### config.mk
export PLATFORM = asap7
export DESIGN_NAME = mips32_run_ctrl
export DESIGN_NICKNAME = d
export VERILOG_FILES = /design/src/rtl/mips32_run_ctrl.sv
export SDC_FILE = /design/constraint.sdc
export NUM_CORES = 1
export LEC_CHECK = 0
export BUFFER_PORTS_ARGS = -buffer_cell BUFx4_ASAP7_75t_R
export CAP_MARGIN = 30
export CORE_MARGIN = 1
export CORE_UTILIZATION = 25
export CORNER = TC
export DETAILED_ROUTE_END_ITERATION = 6
export HOLD_SLACK_MARGIN = 6.0
export SLEW_MARGIN = 40
export SYNTH_ARGS = -nofsm -noshare
export SYNTH_HDL_FRONTEND = slang
export SYNTH_SLANG_ARGS = --single-unit
### constraint.sdc
# times in ps, capacitances in fF
create_clock -name clk -period 430 [get_ports clk]
set_clock_uncertainty 10 [all_clocks]
set_input_delay 43 -clock clk [delete_from_list [all_inputs] [get_ports clk]]
set_output_delay 43 -clock clk [all_outputs]
set_load 0.5 [all_outputs]
### src/rtl/mips32_run_ctrl.sv
// mips32_run_ctrl: reset sequencing, run-length control and write-back trace FIFO for the
// mips32 core. Holds the core in reset for RST_CYCLES cycles after start, runs it until a
// halt instruction or a MAX_CYCLES budget, and captures every register commit into a
// DEPTH-entry trace FIFO drained through trValid/trReady.
// Build option: define MIPS32_TRACE_STALL_EN to stall the core instead of dropping commits
// when the trace FIFO is full.
module mips32_run_ctrl #(
    parameter int unsigned     WIDTH      = 32,
    parameter int unsigned     DEPTH      = 8,
    parameter int unsigned     RST_CYCLES = 4,
    parameter int unsigned     MAX_CYCLES = 1024,
    parameter int unsigned     CNT_W      = 16,
    parameter logic [WIDTH-1:0] HALT_INSTR = 32'h0000000C
) (
    input  logic             clk,
    input  logic             rst,
    input  logic             start,
    output logic             coreRst,
    output logic             coreEn,
    input  logic [WIDTH-1:0] instr,
    input  logic [WIDTH-1:0] pc,
    input  logic             regWrite,
    input  logic [4:0]       writeReg,
    input  logic [WIDTH-1:0] writeData,
    output logic             busy,
    output logic             done,
    output logic             timeout,
    output logic [CNT_W-1:0] cycleCount,
    output logic             trValid,
    input  logic             trReady,
    output logic [WIDTH-1:0] trPc,
    output logic [4:0]       trReg,
    output logic [WIDTH-1:0] trData,
    output logic [CNT_W-1:0] dropCount
);

    localparam int unsigned PtrW = (DEPTH > 1) ? $clog2(DEPTH) : 1;
    localparam int unsigned OccW = PtrW + 1;
    localparam int unsigned RstW = (RST_CYCLES > 1) ? $clog2(RST_CYCLES) : 1;

    typedef enum logic [1:0] {
        StIdle,
        StResetCore,
        StRun,
        StDone
    } state_e;

    typedef struct packed {
        logic [WIDTH-1:0] pc;
        logic [4:0]       rd;
        logic [WIDTH-1:0] data;
    } entry_t;

    state_e           state_q, state_d;
    logic [RstW-1:0]  rst_cnt_q, rst_cnt_d;
    logic [CNT_W-1:0] cycle_cnt_q, cycle_cnt_d;
    logic [CNT_W-1:0] drop_cnt_q, drop_cnt_d;
    logic             timeout_q, timeout_d;

    logic [PtrW-1:0]  wr_ptr_q, wr_ptr_d;
    logic [PtrW-1:0]  rd_ptr_q, rd_ptr_d;
    logic [OccW-1:0]  occ_q, occ_d;
    entry_t           mem_q [DEPTH];
    entry_t           mem_d [DEPTH];

    logic is_halt;
    logic commit_req;
    logic fifo_full;
    logic tr_pop;
    logic stall;
    logic run_en;
    logic push_req;
    logic push;
    logic drop;

    // Commit qualification and FIFO handshake decode shared by the FSM and the FIFO.
    always_comb begin
        is_halt    = (instr == HALT_INSTR);
        commit_req = regWrite && !is_halt && (writeReg != 5'd0);
        fifo_full  = (occ_q == OccW'(DEPTH));
        tr_pop     = (occ_q != '0) && trReady;
`ifdef MIPS32_TRACE_STALL_EN
        // Hold the core for a cycle rather than lose a commit that has nowhere to go.
        stall      = (state_q == StRun) && fifo_full && !tr_pop && commit_req;
`else
        stall      = 1'b0;
`endif
        run_en     = (state_q == StRun) && !stall;
        push_req   = run_en && commit_req;
        push       = push_req && (!fifo_full || tr_pop);
        drop       = push_req && fifo_full && !tr_pop;
    end

    // Run sequencing: next state, reset-hold counter, cycle budget, drop counter, timeout flag.
    always_comb begin
        state_d     = state_q;
        rst_cnt_d   = rst_cnt_q;
        cycle_cnt_d = cycle_cnt_q;
        drop_cnt_d  = drop_cnt_q;
        timeout_d   = timeout_q;

        if (drop && (drop_cnt_q != '1)) begin
            drop_cnt_d = drop_cnt_q + CNT_W'(1);
        end

        unique case (state_q)
            StIdle: begin
                cycle_cnt_d = '0;
                drop_cnt_d  = '0;
                timeout_d   = 1'b0;
                if (start) begin
                    state_d   = StResetCore;
                    rst_cnt_d = '0;
                end
            end
            StResetCore: begin
                if (rst_cnt_q == RstW'(RST_CYCLES - 1)) begin
                    state_d = StRun;
                end else begin
                    rst_cnt_d = rst_cnt_q + RstW'(1);
                end
            end
            StRun: begin
                if (run_en) begin
                    cycle_cnt_d = cycle_cnt_q + CNT_W'(1);
                    // Halt takes priority over the budget expiring in the same cycle.
                    if (is_halt) begin
                        state_d = StDone;
                    end else if (cycle_cnt_q == CNT_W'(MAX_CYCLES - 1)) begin
                        state_d   = StDone;
                        timeout_d = 1'b1;
                    end
                end
            end
            StDone: begin
                if (start) begin
                    state_d     = StResetCore;
                    rst_cnt_d   = '0;
                    cycle_cnt_d = '0;
                    drop_cnt_d  = '0;
                    timeout_d   = 1'b0;
                end
            end
            default: state_d = StIdle;
        endcase
    end

    // Trace FIFO pointer, occupancy and storage update.
    always_comb begin
        wr_ptr_d = wr_ptr_q;
        rd_ptr_d = rd_ptr_q;
        occ_d    = occ_q;
        mem_d    = mem_q;
        if (push) begin
            mem_d[wr_ptr_q] = '{pc: pc, rd: writeReg, data: writeData};
            wr_ptr_d        = wr_ptr_q + PtrW'(1);
        end
        if (tr_pop) begin
            rd_ptr_d = rd_ptr_q + PtrW'(1);
        end
        unique case ({push, tr_pop})
            2'b10:   occ_d = occ_q + OccW'(1);
            2'b01:   occ_d = occ_q - OccW'(1);
            default: occ_d = occ_q;
        endcase
    end

    // Control and pointer state with synchronous active-low reset.
    always_ff @(posedge clk) begin
        if (!rst) begin
            state_q     <= StIdle;
            rst_cnt_q   <= '0;
            cycle_cnt_q <= '0;
            drop_cnt_q  <= '0;
            timeout_q   <= 1'b0;
            wr_ptr_q    <= '0;
            rd_ptr_q    <= '0;
            occ_q       <= '0;
        end else begin
            state_q     <= state_d;
            rst_cnt_q   <= rst_cnt_d;
            cycle_cnt_q <= cycle_cnt_d;
            drop_cnt_q  <= drop_cnt_d;
            timeout_q   <= timeout_d;
            wr_ptr_q    <= wr_ptr_d;
            rd_ptr_q    <= rd_ptr_d;
            occ_q       <= occ_d;
        end
    end

    // Trace storage needs no reset: entries are only read while occupancy is non-zero.
    always_ff @(posedge clk) begin
        mem_q <= mem_d;
    end

    assign coreRst    = (state_q == StIdle) || (state_q == StResetCore);
    assign coreEn     = run_en;
    assign busy       = (state_q == StResetCore) || (state_q == StRun);
    assign done       = (state_q == StDone);
    assign timeout    = timeout_q;
    assign cycleCount = cycle_cnt_q;
    assign dropCount  = drop_cnt_q;
    assign trValid    = (occ_q != '0);
    assign trPc       = mem_q[rd_ptr_q].pc;
    assign trReg      = mem_q[rd_ptr_q].rd;
    assign trData     = mem_q[rd_ptr_q].data;

endmodule
### asap7_excerpts/config.mk
# Excerpt of asap7/config.mk
# A value set with ?= is a default, which the design's own settings replace.
export DONT_USE_CELLS          = *x1p*_ASAP7* *xp*_ASAP7*
export DONT_USE_CELLS          += SDF* ICG*
export PLACE_DENSITY ?= 0.60
export MIN_ROUTING_LAYER       ?= M2
export MIN_CLK_ROUTING_LAYER   ?= M4
export MAX_ROUTING_LAYER       ?= M7
### asap7_excerpts/tech.lef
# Excerpt of asap7/lef/asap7_tech_1x_201209.lef
LAYER M1
  TYPE ROUTING ;
  DIRECTION VERTICAL ;
  PITCH 0.036 ;
  WIDTH 0.018 ;
END M1
LAYER M2
  TYPE ROUTING ;
  DIRECTION HORIZONTAL ;
  WIDTH 0.018 ;
  PITCH 0.045 0.036 ;
END M2
LAYER M3
  TYPE ROUTING ;
  DIRECTION VERTICAL ;
  PITCH 0.036 ;
  WIDTH 0.018 ;
END M3
LAYER M4
  TYPE ROUTING ;
  DIRECTION HORIZONTAL ;
  PITCH 0.048 ;
  WIDTH 0.024 ;
END M4
LAYER M5
  TYPE ROUTING ;
  DIRECTION VERTICAL ;
  PITCH 0.048 ;
  WIDTH 0.024 ;
END M5
LAYER M6
  TYPE ROUTING ;
  DIRECTION HORIZONTAL ;
  PITCH 0.064 ;
  WIDTH 0.032 ;
END M6
LAYER M7
  TYPE ROUTING ;
  DIRECTION VERTICAL ;
  PITCH 0.064 ;
  WIDTH 0.032 ;
  TYPE ROUTING ;
  DIRECTION VERTICAL ;
END M7
# Excerpt of asap7/lef/asap7sc7p5t_28_R_1x_220121a.lef
SITE asap7sc7p5t
  CLASS CORE ;
  SIZE 0.054 BY 0.270 ;
END asap7sc7p5t
### asap7_excerpts/setRC.tcl
# Excerpt of asap7/setRC.tcl
# kohm/um and fF/um, for estimates until the routed wires are extracted.
set_layer_rc -layer M2 -resistance 4.62311E-02 -capacitance 1.84542E-01
set_layer_rc -layer M3 -resistance 3.63251E-02 -capacitance 1.53955E-01
set_layer_rc -layer M4 -resistance 2.03083E-02 -capacitance 1.89434E-01
set_layer_rc -layer M5 -resistance 1.93005E-02 -capacitance 1.71593E-01
set_layer_rc -layer M6 -resistance 1.18619E-02 -capacitance 1.76146E-01
set_layer_rc -layer M7 -resistance 1.25311E-02 -capacitance 1.47030E-01
set_wire_rc -signal -resistance 3.23151E-02 -capacitance 1.73323E-01
set_wire_rc -clock -resistance 5.13971E-02 -capacitance 1.44549E-01
### asap7_excerpts/cells.lib
/* Excerpt of the cell library that the flow read, with its values unchanged. It holds, for a
   selection of cell families, the type with the most total area after synthesis of run 1. It also
   covers part of the worst setup path after layout of run 1. Some of that path's arcs have their
   delay table, with only the index points near the path's slews and loads. Where several tables fit
   an arc's edges, the slowest sets its delay; tables that set no delay on this path are left out.
   Units and nominal conditions, the same in each file, are given once. Everything else is left out.
   */
/* asap7/lib/NLDM/asap7sc7p5t_AO_RVT_TT_nldm_211120.lib.gz */
library (asap7sc7p5t_AO_RVT_TT_nldm_211120) {
  delay_model : table_lookup;
  capacitive_load_unit (1,ff);
  leakage_power_unit : "1pW";
  time_unit : "1ps";
  voltage_unit : "1V";
  nom_temperature : 25;
  nom_voltage : 0.7;
  operating_conditions (PVT_0P7V_25C) {
    process : 1;
    temperature : 25;
    voltage : 0.7;
  }
  cell (AO21x1_ASAP7_75t_R) {
    area : 0.08748;
    leakage_power () {
      value : 121.333;
    }
    pin (Y) {
      direction : output;
      function : "(A1 * A2) + (B)";
      max_capacitance : 46.08;
    }
    pin (A1) {
      direction : input;
      capacitance : 0.556025;
    }
    pin (A2) {
      direction : input;
      capacitance : 0.57002;
    }
    pin (B) {
      direction : input;
      capacitance : 0.570737;
    }
  }
}
/* asap7/lib/NLDM/asap7sc7p5t_INVBUF_RVT_TT_nldm_220122.lib.gz */
library (asap7sc7p5t_INVBUF_RVT_TT_nldm_211120) {
  lu_table_template (delay_template_7x7_x1) {
    variable_1 : input_net_transition;
    variable_2 : total_output_net_capacitance;
  }
  cell (BUFx3_ASAP7_75t_R) {
    area : 0.08748;
    pin (Y) {
      direction : output;
      function : "A";
      max_capacitance : 92.16;
      timing () {
        related_pin : "A";
        timing_sense : positive_unate;
        timing_type : combinational;
        cell_fall (delay_template_7x7_x1) {
          index_1 ("20, 40");
          index_2 ("1.44, 2.88");
          values ( \
            "22.0225, 24.2364", \
            "28.2286, 30.5576" \
          );
        }
      }
    }
    pin (A) {
      direction : input;
      capacitance : 0.62959;
    }
  }
}
/* asap7/lib/NLDM/asap7sc7p5t_OA_RVT_TT_nldm_211120.lib.gz */
library (asap7sc7p5t_OA_RVT_TT_nldm_211120) {
  lu_table_template (delay_template_7x7_x1) {
    variable_1 : input_net_transition;
    variable_2 : total_output_net_capacitance;
  }
  cell (OA211x2_ASAP7_75t_R) {
    area : 0.11664;
    leakage_power () {
      value : 158.446;
    }
    pin (Y) {
      direction : output;
      function : "(A1 * B * C) + (A2 * B * C)";
      max_capacitance : 92.16;
      timing () {
        related_pin : "B";
        timing_sense : positive_unate;
        timing_type : combinational;
        when : "(A1 * !A2 * C)";
        cell_rise (delay_template_7x7_x1) {
          index_1 ("20, 40");
          index_2 ("1.44, 2.88, 5.76");
          values ( \
            "30.5514, 34.6914, 41.607", \
            "35.2752, 39.3389, 46.2939" \
          );
        }
      }
    }
    pin (A1) {
      direction : input;
      capacitance : 0.488092;
    }
    pin (A2) {
      direction : input;
      capacitance : 0.516908;
    }
    pin (B) {
      direction : input;
      capacitance : 0.393812;
    }
    pin (C) {
      direction : input;
      capacitance : 0.404454;
    }
  }
  cell (OA21x2_ASAP7_75t_R) {
    area : 0.10206;
    pin (Y) {
      direction : output;
      function : "(A1 * B) + (A2 * B)";
      max_capacitance : 92.16;
      timing () {
        related_pin : "B";
        timing_sense : positive_unate;
        timing_type : combinational;
        when : "(A1 * !A2)";
        cell_rise (delay_template_7x7_x1) {
          index_1 ("10, 20, 40");
          index_2 ("1.44, 2.88, 5.76");
          values ( \
            "22.9436, 26.6196, 33.0126", \
            "25.2324, 28.9025, 35.2839", \
            "29.2952, 33.0099, 39.4472" \
          );
        }
      }
    }
    pin (A1) {
      direction : input;
      capacitance : 0.554684;
    }
    pin (A2) {
      direction : input;
      capacitance : 0.584891;
    }
    pin (B) {
      direction : input;
      capacitance : 0.572654;
    }
  }
}
/* asap7/lib/NLDM/asap7sc7p5t_SEQ_RVT_TT_nldm_220123.lib */
library (asap7sc7p5t_SEQ_RVT_TT_nldm_220123) {
  lu_table_template (delay_template_7x7) {
    variable_1 : input_net_transition;
    variable_2 : total_output_net_capacitance;
  }
  cell (DFFHQNx1_ASAP7_75t_R) {
    area : 0.2916;
    leakage_power () {
      value : 229.737;
    }
    pin (QN) {
      direction : output;
      function : "IQN";
      max_capacitance : 46.08;
    }
    pin (CLK) {
      direction : input;
      capacitance : 0.474736;
    }
    pin (D) {
      direction : input;
      capacitance : 0.558822;
    }
    ff (IQN,IQNN) {
      clocked_on : "CLK";
      next_state : "!D";
    }
  }
  cell (DFFHQNx3_ASAP7_75t_R) {
    area : 0.32076;
    pin (QN) {
      direction : output;
      function : "IQN";
      max_capacitance : 92.16;
      timing () {
        related_pin : "CLK";
        timing_sense : non_unate;
        timing_type : rising_edge;
        cell_fall (delay_template_7x7) {
          index_1 ("10, 20");
          index_2 ("2.88, 5.76");
          values ( \
            "72.3184, 80.1993", \
            "75.6469, 83.527" \
          );
        }
      }
    }
    pin (CLK) {
      direction : input;
      capacitance : 0.475262;
    }
    pin (D) {
      direction : input;
      capacitance : 0.55868;
    }
    ff (IQN,IQNN) {
      clocked_on : "CLK";
      next_state : "!D";
    }
  }
}
/* asap7/lib/NLDM/asap7sc7p5t_SIMPLE_RVT_TT_nldm_211120.lib.gz */
library (asap7sc7p5t_SIMPLE_RVT_TT_nldm_211120) {
  lu_table_template (delay_template_7x7_x1) {
    variable_1 : input_net_transition;
    variable_2 : total_output_net_capacitance;
  }
  cell (NAND2x1_ASAP7_75t_R) {
    area : 0.08748;
    pin (Y) {
      direction : output;
      function : "(!A) + (!B)";
      max_capacitance : 46.08;
      timing () {
        related_pin : "A";
        timing_sense : negative_unate;
        timing_type : combinational;
        cell_rise (delay_template_7x7_x1) {
          index_1 ("80, 160");
          index_2 ("0.72, 1.44");
          values ( \
            "29.1912, 34.8475", \
            "40.4332, 48.1528" \
          );
        }
      }
    }
    pin (A) {
      direction : input;
      capacitance : 0.990183;
    }
    pin (B) {
      direction : input;
      capacitance : 0.990331;
    }
  }
  cell (NOR2x1_ASAP7_75t_R) {
    area : 0.08748;
    leakage_power () {
      value : 82.0628;
    }
    pin (Y) {
      direction : output;
      function : "(!A * !B)";
      max_capacitance : 46.08;
    }
    pin (A) {
      direction : input;
      capacitance : 1.00136;
    }
    pin (B) {
      direction : input;
      capacitance : 1.01718;
    }
  }
  cell (OR3x1_ASAP7_75t_R) {
    area : 0.08748;
    pin (Y) {
      direction : output;
      function : "(A) + (B) + (C)";
      max_capacitance : 46.08;
      timing () {
        related_pin : "B";
        timing_sense : positive_unate;
        timing_type : combinational;
        cell_rise (delay_template_7x7_x1) {
          index_1 ("10, 20");
          index_2 ("0.72, 1.44");
          values ( \
            "15.564, 18.6326", \
            "18.5964, 21.6863" \
          );
        }
      }
    }
    pin (A) {
      direction : input;
      capacitance : 0.591509;
    }
    pin (B) {
      direction : input;
      capacitance : 0.553062;
    }
    pin (C) {
      direction : input;
      capacitance : 0.553348;
    }
  }
}
; The excerpt's cells in the synthesized netlist of run 1
[synth_cell_usage]
columns = cell, n, total_area_um2
row1 = DFFHQNx1, 599, 174.668
row2 = AO21x1, 644, 56.337
row3 = NOR2x1, 567, 49.601
row4 = OA211x2, 213, 24.844
row5 = NAND2x1, 218, 19.071
row6 = OA21x2, 89, 9.083
row7 = OR3x1, 90, 7.873
row8 = BUFx3, 48, 4.199
row9 = types not in the excerpt (29), 705, 53.975
row10 = all cells, 3173, 399.652

; Cell delays on the worst setup path of the routed design of run 1
; With extracted wires. A load is pins plus wire; the timer also models wire resistance, so a delay can differ from the table's value at that load.
[layout_launch]
path_kind = register to output
launch_clock_arrival_ps = 94.9
[layout_path_arcs]
columns = cell, pins, edges, wire_delay_in_ps, input_transition_ps, load_fF, arc_delay_ps, t_out_ps
row1 = DFFHQNx3, CLK -> QN, rise -> fall, 0.0, 16.2, 4.51, 78.8, 173.6
row2 = BUFx3, A -> Y, fall -> fall, 0.2, 36.9, 2.46, 28.8, 202.7
row3 = BUFx12f, A -> Y, fall -> fall, 0.2, 11.3, 38.02, 19.5, 222.4
row4 = NAND2x1, A -> Y, fall -> rise, 34.9, 111.4, 0.48, 31.4, 288.7
row5 = OA211x2, B -> Y, rise -> rise, 0.0, 30.7, 0.58, 30.6, 319.4
row6 = OR3x1, B -> Y, rise -> rise, 0.0, 13.4, 0.90, 17.3, 336.7
row7 = OA21x2, B -> Y, rise -> rise, 0.1, 12.0, 2.04, 24.8, 361.6
row8 = BUFx4, A -> Y, rise -> rise, 0.5, 18.3, 0.66, 25.4, 387.5
[layout_capture]
arrival_ps = 387.6
required_time_ps = 377.0
slack_ps = -10.6

==> results.cfg, run 1 <==
[detailed_routing]
routedWlPerCell_um = 2.54
drc = 0
vias = 28400
drt-total-wl_um = 10000
viasPerCell = 7.17
firstDrtPassIters = 4
initialDrtViolationCount = 484
ant_nets = 0

[floorplan]
core_region_area_mm2 = 0.00158
die_y_um = 42.0
ios = 213
die_w_um = 42.0
rows = 147
die-area_mm2 = 0.00176
initial_core_util = 0.252

[timing]
grt_setup_unrepaired = yes
finalSetupViolCount = 6
hold_viol = 0
slew_headroom = 0.481
tns_ps = -30.7
drv_slew = 0
finalCriticalPeriod_ps = 441
max_freq_mhz = 2270
tightest_slew_ps = 166
setup_ws_ps = -10.6
fin_crit_sh = 1.02

[power]
p_sw_frac = 0.279
power.density_mw_per_mm2 = 9370
switchingPower_mw = 1.23
p_comb_frac = 0.322
p_clk_frac = 0.286
total_power_mw = 4.42
p_leak_nw = 504
pwr-share-seq = 0.391
max-vdd-ir-drop_v = 0.00364
p_int_mw = 3.18

[worst_setup_path]
endpoint_kind = output pin
critPathTopFamily = flip-flops
crit_start = rd_ptr_q[0]
r2r_start = occ_q[0]
slowest_stage = DFFHQNx3
setup.worst_path.class = reg2out
crit_chain = BUFx3, BUFx12f, NAND2x1, OA211x2, OR3x1, OA21x2, BUFx4
required_ps = 377
path_buf_inv = 3
cp-start-kind = flop
critPathMaxStageDelay_ps = 79
worstPathArrival_ps = 388
crit_fanout = 44

[global_route]
grt_pass1_wl_um = 14500
grt.total_usage = 0.0651
overflow = 0
grt_pass1_vias = 25400
grt_max_degree = 77

[logic_synthesis]
synth.area.top_cells = DFFHQNx1 (44%), AO21x1 (14%), NOR2x1 (12%)
syn_area_per_cell_um2 = 0.126
async_reset_ff_frac = 0
yosysUniqueCellTypes = 37
syn_area_um2 = 400
yosys_register_bits = 599
yosys_warnings = 1
synth_seq_area_share = 0.437
ys.flop_type = DFFHQNx1
syn-num-nets = 3280
synthCells = 3173
synth_top_area_frac = 0.437
synth_area_leader_cell = DFFHQNx1

[placement]
postPlaceCellArea_um2 = 425
io_buffers = 212
dp_slack_ps = 22.4
place_congestion = 0.535
dp_hpwl_um = 5790

[final_layout]
final_cell_mix = AO21x1 (644), DFFHQNx1 (596), NOR2x1 (567)
syn_to_final_growth_pct = 18.0
final_util = 0.298
final_common_cell = AO21x1
fin_area_um2 = 472
nets = 3672
multi_input_area_um2 = 194
n_fill_cell = 7009
regArea_um2 = 175
drive_gt1_frac = 0.296
n_antenna_cell = 0

[status]
status = finished, violations left
violations = setup timing

[clock_tree]
cts_buffers = 37
clk_path_buf_depth = 3
cts_tree = built
cts_root_buf = BUFx8
cts_max_level = 2
insertion_delay_ps = 96
cts_sinks = 599
clkTransAtPathRegs_ps = 18

[job]
cap_violations = 0

[hold_path]
hold_path.startpoint = writeData[24]
hold_path.class = in2reg
[sequential cells by signal, summed over array words and instances (netlist names)]
register	count
state_q	2
wr_ptr_q	3
mem_q	552
occ_q	4
cycleCount	16
rd_ptr_q	3
rst_cnt_q	2
dropCount	16
timeout	1
[per-stage QoR]
stage | cells | hold WS, ps
after floorplan | 3173 | 41.2
after global placement | 3604 | 47.3
after detailed placement | 3604 | 47.7
after CTS | 3926 | 6.06
after global routing | 3956 | 6.84
final | 3956 | 13.4
[worst reg2reg max path: cells and delay by family (launching register included)]
| kind | cells | stage delay, ps |
|---|---|---|
| buffers and inverters | 2 | 57 |
| DFF | 1 | 68 |
| and+or+nand+nor | 5 | 241 |
| AOI/OAI and AO/OA | 1 | 25 |
[cell usage after synthesis, types with 2 or more instances]
library cell,count
AND2x2,11
AND3x1,16
AND4x1,4
AND5x1,9
AO21x1,644
AO221x1,2
AO32x1,2
AOI211x1,7
AOI21x1,12
BUFx2,179
BUFx3,48
BUFx4f,19
DFFHQNx1,599
INVx1,254
INVx2,2
NAND2x1,218
NAND3x1,2
NOR2x1,567
OA211x2,213
OA21x2,89
OAI21x1,78
OR2x2,69
OR3x1,90
OR4x1,16
OR5x1,8
XNOR2x2,4
[routing by layer]
layer  vias up  wire length [µm]  track usage
M3        1208              4760        0.132
M2       15700              4300        0.159
M1       11300                 -            -
M7           -                 0            0
M5           0               175      0.00944
M4         153               793       0.0163
M6           0                 0            0
[layout make-up]
type                    instances  area share
clock buffers                  53      0.0283
clock inverters                 9     0.00235
inverters                     257      0.0245
multi-input cells            2071       0.412
flip-flops and latches        599       0.370
well taps                     368      0.0227
repair buffers                599       0.140
[power groups by stage]
stage                     Combinational [mW]  Clock, mW  Sequential [mW]
after CTS                               1.35       1.29             1.73
final                                   1.42       1.27             1.73
after floorplan                        0.861          0             1.78
after detailed placement                1.17          0             1.79
after global placement                  1.17          0             1.79
after global routing                    1.49       1.33             1.73
[cells by family (layout without fill, tap and decap cells)]
group,Yosys count,in the layout,share of synthesized area
AOI/OAI and AO/OA,1051,1051,0.258
xor gates and xnor gates,6,6,0.00244
adders and majority gates,1,1,0.000511
buffers and inverters,503,918,0.0770
DFF,599,599,0.437
and+or+nand+nor,1013,1013,0.225
[path summary, 6_finish.rpt]
kind | end | slack (ps) | depth (start not counted)
hold / removal | mem_q[438] | 13 | 4
hold reg to reg | dropCount[7] | 47 | 1
setup reg to reg | mem_q[528] | 21 | 8
setup / recovery | trData[9] | -11 | 7
[timing repair]
item / CTS / global route
hold endpoints to repair: 572 / 10
setup buffers: 10 / 12
resized for setup: 117 / 74
cloned: 22 / 14
pin swaps: 53 / 4
setup endpoints to repair: 69 / 69
hold buffers: 228 / 4
(Power assumes the default switching activity.)
==> run 2, diff against run 1 <==
--- a/constraint.sdc
+++ b/constraint.sdc
@@ -5,2 +5,2 @@
 set_output_delay 43 -clock clk [all_outputs]
-set_load 0.5 [all_outputs]
+set_load 1 [all_outputs]
==> run 2 against run 1 <==
  * The flow still finishes with violations (setup timing)
  * Register-to-register slack better by 13 ps
  * Design area is 1.2% higher
  * Non-clock buffer count is 2 lower
  * Power is 2.2% higher
  * Hold slack better by 0.45 ps
  * Largest power group unchanged
  * Via count is 0.24% higher
==> results.cfg, run 2 (synthesized netlist as in run 1, its figures left out) <==
[timing]
tns_ps = -18.0
drv_slew = 0
fin_crit_sh = 1.01
max_freq_mhz = 2310
finalCriticalPeriod_ps = 433
grt_setup_unrepaired = yes
slew_headroom = 0.521
setup_ws_ps = -3.35
hold_viol = 0
holdWs_ps = 13.9
finalSetupViolCount = 9
tightest_slew_ps = 153

[worst_setup_path]
slowest_stage = DFFHQNx3
setup.worst_path.class = reg2out
critPathMaxStageDelay_ps = 66
required_ps = 377
crit_top_cell = BUFx12f
crit_chain = BUFx6f, BUFx12f, BUFx12f, BUFx12f, NAND2x1, OA211x2, AO21x1, OA21x2, BUFx6f
worstPathArrival_ps = 380
r2r_cells = 8
crit_fanout = 7
endpoint_kind = output pin
cp-start-kind = flop

[hold_path]
hold_path.class = in2reg
whs_path_depth = 4

[floorplan]
ios = 213
die_y_um = 42.0
die-area_mm2 = 0.00176
initial_core_util = 0.252
die_w_um = 42.0
core_region_area_mm2 = 0.00158
rows = 147

[final_layout]
final_common_cell = AO21x1
largest_reg_flops = 552
regArea_um2 = 175
nets = 3670
n_antenna_cell = 0
syn_to_final_growth_pct = 19.5
regMostFlops = mem_q
multi_input_area_um2 = 195
n_fill_cell = 6975
drive_gt1_frac = 0.300
final_cell_mix = AO21x1 (644), DFFHQNx1 (596), NOR2x1 (567)

[status]
violations = setup timing
status = finished, violations left

[clock_tree]
cts_buffers = 36
cts_tree = built
clk_path_buf_depth = 3
clkTransAtPathRegs_ps = 18
cts_root_buf = BUFx8
cts_max_level = 2
cts_sinks = 599
insertion_delay_ps = 97

[job]
cap_violations = 0

[placement]
place_congestion = 0.537
dp_hpwl_um = 5830
io_buffers = 212

[power]
max-vdd-ir-drop_v = 0.00311
total_power_mw = 4.51
power.density_mw_per_mm2 = 9450
p_leak_nw = 518

[global_route]
grt.total_usage = 0.0651
grt_pass1_vias = 25600
grt_max_degree = 77
grt_pass1_wl_um = 14600
overflow = 0

[detailed_routing]
dr_wl_m3_um = 4660
drc = 0
viasPerCell = 7.19
routedWlPerCell_um = 2.53
dr_wl_m4_um = 759
drt-total-wl_um = 9990
wirelength_m2_um = 4370
ant_nets = 0
vias = 28400
initialDrtViolationCount = 559
firstDrtPassIters = 4
[run 2: repair_timing]
| item | 4_1_cts | 5_1_grt |
|---|---|---|
| setup buffers | 14 | 4 |
| endpoints found under the hold margin | 572 | 1 |
| resized for setup | 210 | 72 |
| hold buffers | 227 | 1 |
| cloned | 26 | 12 |
| setup endpoints to repair | 69 | 77 |
| pin swaps | 58 | 29 |
[run 2: cell type report]
class | count | share of cell area
clock buffer | 55 | 0.0306
clock inverter | 7 | 0.00244
inverter | 257 | 0.0242
multi-input combinational | 2071 | 0.408
sequential | 599 | 0.366
tap | 368 | 0.0225
timing repair buffer | 597 | 0.146
timing repair inverter | 1 | 0.000183
[run 2: worst paths after layout]
path	startpoint	endpoint	slack [ps]
worst min register to register	dropCount[15]	dropCount[15]	47
worst max-delay path	rd_ptr_q[1]	trData[31]	-3
worst min-delay path	pc[13]	mem_q[326]	14
worst max register to register	occ_q[0]	mem_q[186]	34
[run 2: metal layers]
layer | vias up | part of all wire | global-route usage
M1 | 11300 | - | -
M2 | 15800 | 0.44 | 0.162
M3 | 1204 | 0.47 | 0.128
M4 | 174 | 0.076 | 0.0171
M5 | 0 | 0.020 | 0.0101
M6 | 0 | 0 | 0
M7 | - | 0 | 0
[run 2: through the flow]
stage	worst slack [ps]	utilization	area (µm²)	std cells
after global placement	13.3	0.270	428	3610
final	-3.35	0.301	477	3955
after floorplan	32.2	-	400	3173
after CTS	-10.9	0.299	473	3938
after detailed placement	12.3	0.270	428	3610
after global routing	-20.7	0.301	477	3955
[run 2: power by group]
| group | switching (mW) | internal [mW] |
|---|---|---|
| Clock | 0.610 | 0.722 |
| Sequential | 0.0304 | 1.70 |
| Combinational | 0.618 | 0.835 |
[run 2: worst max-delay path: cells and delay by family (launching register included)]
kind	cells	cell delay, ps
compound gates	3	93
buf+inv	5	110
flops	1	66
simple gates	1	8
==> run 3, diff against run 2 <==
Settings changed: CTS_CLUSTER_SIZE set to 20, SKIP_CTS_REPAIR_TIMING set to 1.
==> run 3 against run 2 <==
  * Final cell count fell by 1.3%
  * Setup slack worse by 13 ps
  * Utilization is 0.59 points lower
  * Clock power is 8% lower
  * Combinational power decreased by 8%
  * Die area unchanged
  * Flip-flop and latch count is the same
  * Critical path type unchanged
  * The run still ends with setup timing unresolved
  * Clock-buffer cell count down 4
==> results.cfg, run 3 (synthesized netlist as in run 1, its figures left out) <==
[timing]
drv_slew = 0
hold_viol = 0
setup_ws_ps = -16.5
finalSetupViolCount = 47
grt_setup_unrepaired = yes
max_freq_mhz = 2240
slew_headroom = 0.439
fin_crit_sh = 1.04
finalCriticalPeriod_ps = 447
tightest_slew_ps = 179
holdWs_ps = 10.3

[floorplan]
rows = 147
die_y_um = 42.0
initial_core_util = 0.252
ios = 213
core_region_area_mm2 = 0.00158
die_w_um = 42.0
die-area_mm2 = 0.00176

[status]
violations = setup timing
status = finished, violations left

[final_layout]
n_antenna_cell = 0
regArea_um2 = 175
final_util = 0.295
drive_gt1_frac = 0.287
final_cell_mix = AO21x1 (644), DFFHQNx1 (596), NOR2x1 (567)
largest_reg_flops = 552
final_common_cell = AO21x1
n_fill_cell = 6988
regMostFlops = mem_q
syn_to_final_growth_pct = 17.1
nets = 3627
multi_input_area_um2 = 195

[detailed_routing]
drt-total-wl_um = 9650
firstDrtPassIters = 4
initialDrtViolationCount = 534
ant_nets = 0
routedWlPerCell_um = 2.47
drc = 0
viasPerCell = 7.12
vias = 27800

[clock_tree]
cts_max_level = 2
insertion_delay_ps = 98
cts_buffers = 37
cts_tree = built
clk_path_buf_depth = 3
cts_sinks = 599
cts_root_buf = BUFx8
clkTransAtPathRegs_ps = 19

[worst_setup_path]
required_ps = 377
r2r_start = occ_q[0]
crit_start = rd_ptr_q[1]
cp-start-kind = flop
endpoint_kind = output pin
worstPathArrival_ps = 394
crit_fanout = 8
setup.worst_path.class = reg2out

[power]
max-vdd-ir-drop_v = 0.00274
p_leak_nw = 500
power.density_mw_per_mm2 = 9140

[global_route]
grt.total_usage = 0.0607
grt_pass1_vias = 24100
overflow = 0
grt_pass1_wl_um = 13600
grt_max_degree = 77

[hold_path]
hold_path.startpoint = writeData[19]
hold_path.class = in2reg

[placement]
dp_hpwl_um = 5830
place_congestion = 0.537
io_buffers = 212

[job]
cap_violations = 0
## run 3: cell count changes in the layout (fill, tap and decap cells not counted), sizes merged
cell | before | now
BUF | 652 | 604
INV | 263 | 259
CKINVDC | 2 | 1
## run 3: per-layer routing
metal / track usage / vias to the layer above / part of all wire / routed length, µm
M7: 0 / - / 0 / 0
M6: 0 / 0 / 0 / 0
M5: 0.0120 / 0 / 0.023 / 220
M4: 0.0203 / 168 / 0.078 / 755
M3: 0.115 / 1124 / 0.46 / 4450
M2: 0.149 / 15300 / 0.44 / 4230
M1: - / 11200 / - / -
## run 3: through the flow
| stage | total power, mW | setup slack [ps] | cells | instance area, µm² | TNS [ps] |
|---|---|---|---|---|---|
| 4_1_cts | 4.16 | -71.2 | 3663 | 441 | -3448 |
| 5_1_grt | 4.41 | -32.0 | 3902 | 468 | -1468 |
| 2_1_floorplan | 2.66 | 32.2 | 3173 | 400 | 0 |
| 3_3_place_gp | 2.98 | 13.3 | 3610 | 428 | 0 |
| 6_report | 4.28 | -16.5 | 3902 | 468 | -482 |
| 3_5_place_dp | 2.98 | 12.3 | 3610 | 428 | 0 |
## run 3: final timing paths
check                                      to  slack [ps]  cells past startpoint
worst max-delay path               trData[27]         -17                      8
worst min register to register  dropCount[15]          47                      1
worst max register to register      mem_q[45]           1                      8
worst min-delay path               mem_q[295]          10                      4
## run 3: area by class of cell
| type | instances | share of cell area |
|---|---|---|
| Multi-Input combinational cell | 2071 | 0.416 |
| Sequential cell | 599 | 0.373 |
| Timing Repair Buffer | 553 | 0.134 |
| Clock buffer | 51 | 0.0279 |
| Inverter | 257 | 0.0247 |
| Tap cell | 368 | 0.0229 |
| Clock inverter | 2 | 0.000841 |
| Timing Repair inverter | 1 | 0.000187 |
## run 3: power by group
part | switching (mW) | internal [mW]
clock network | 0.581 | 0.635
registers | 0.0294 | 1.70
logic | 0.577 | 0.754
total | 1.19 | 3.09
## run 3: critical path: stages, from the launching register on
cell	delay, ps
DFFHQNx3	79
BUFx12f	28
BUFx12f	25
BUFx12f	21
BUFx6f	23
OA211x2	37
OR3x1	29
OA21x2	18
BUFx4	27
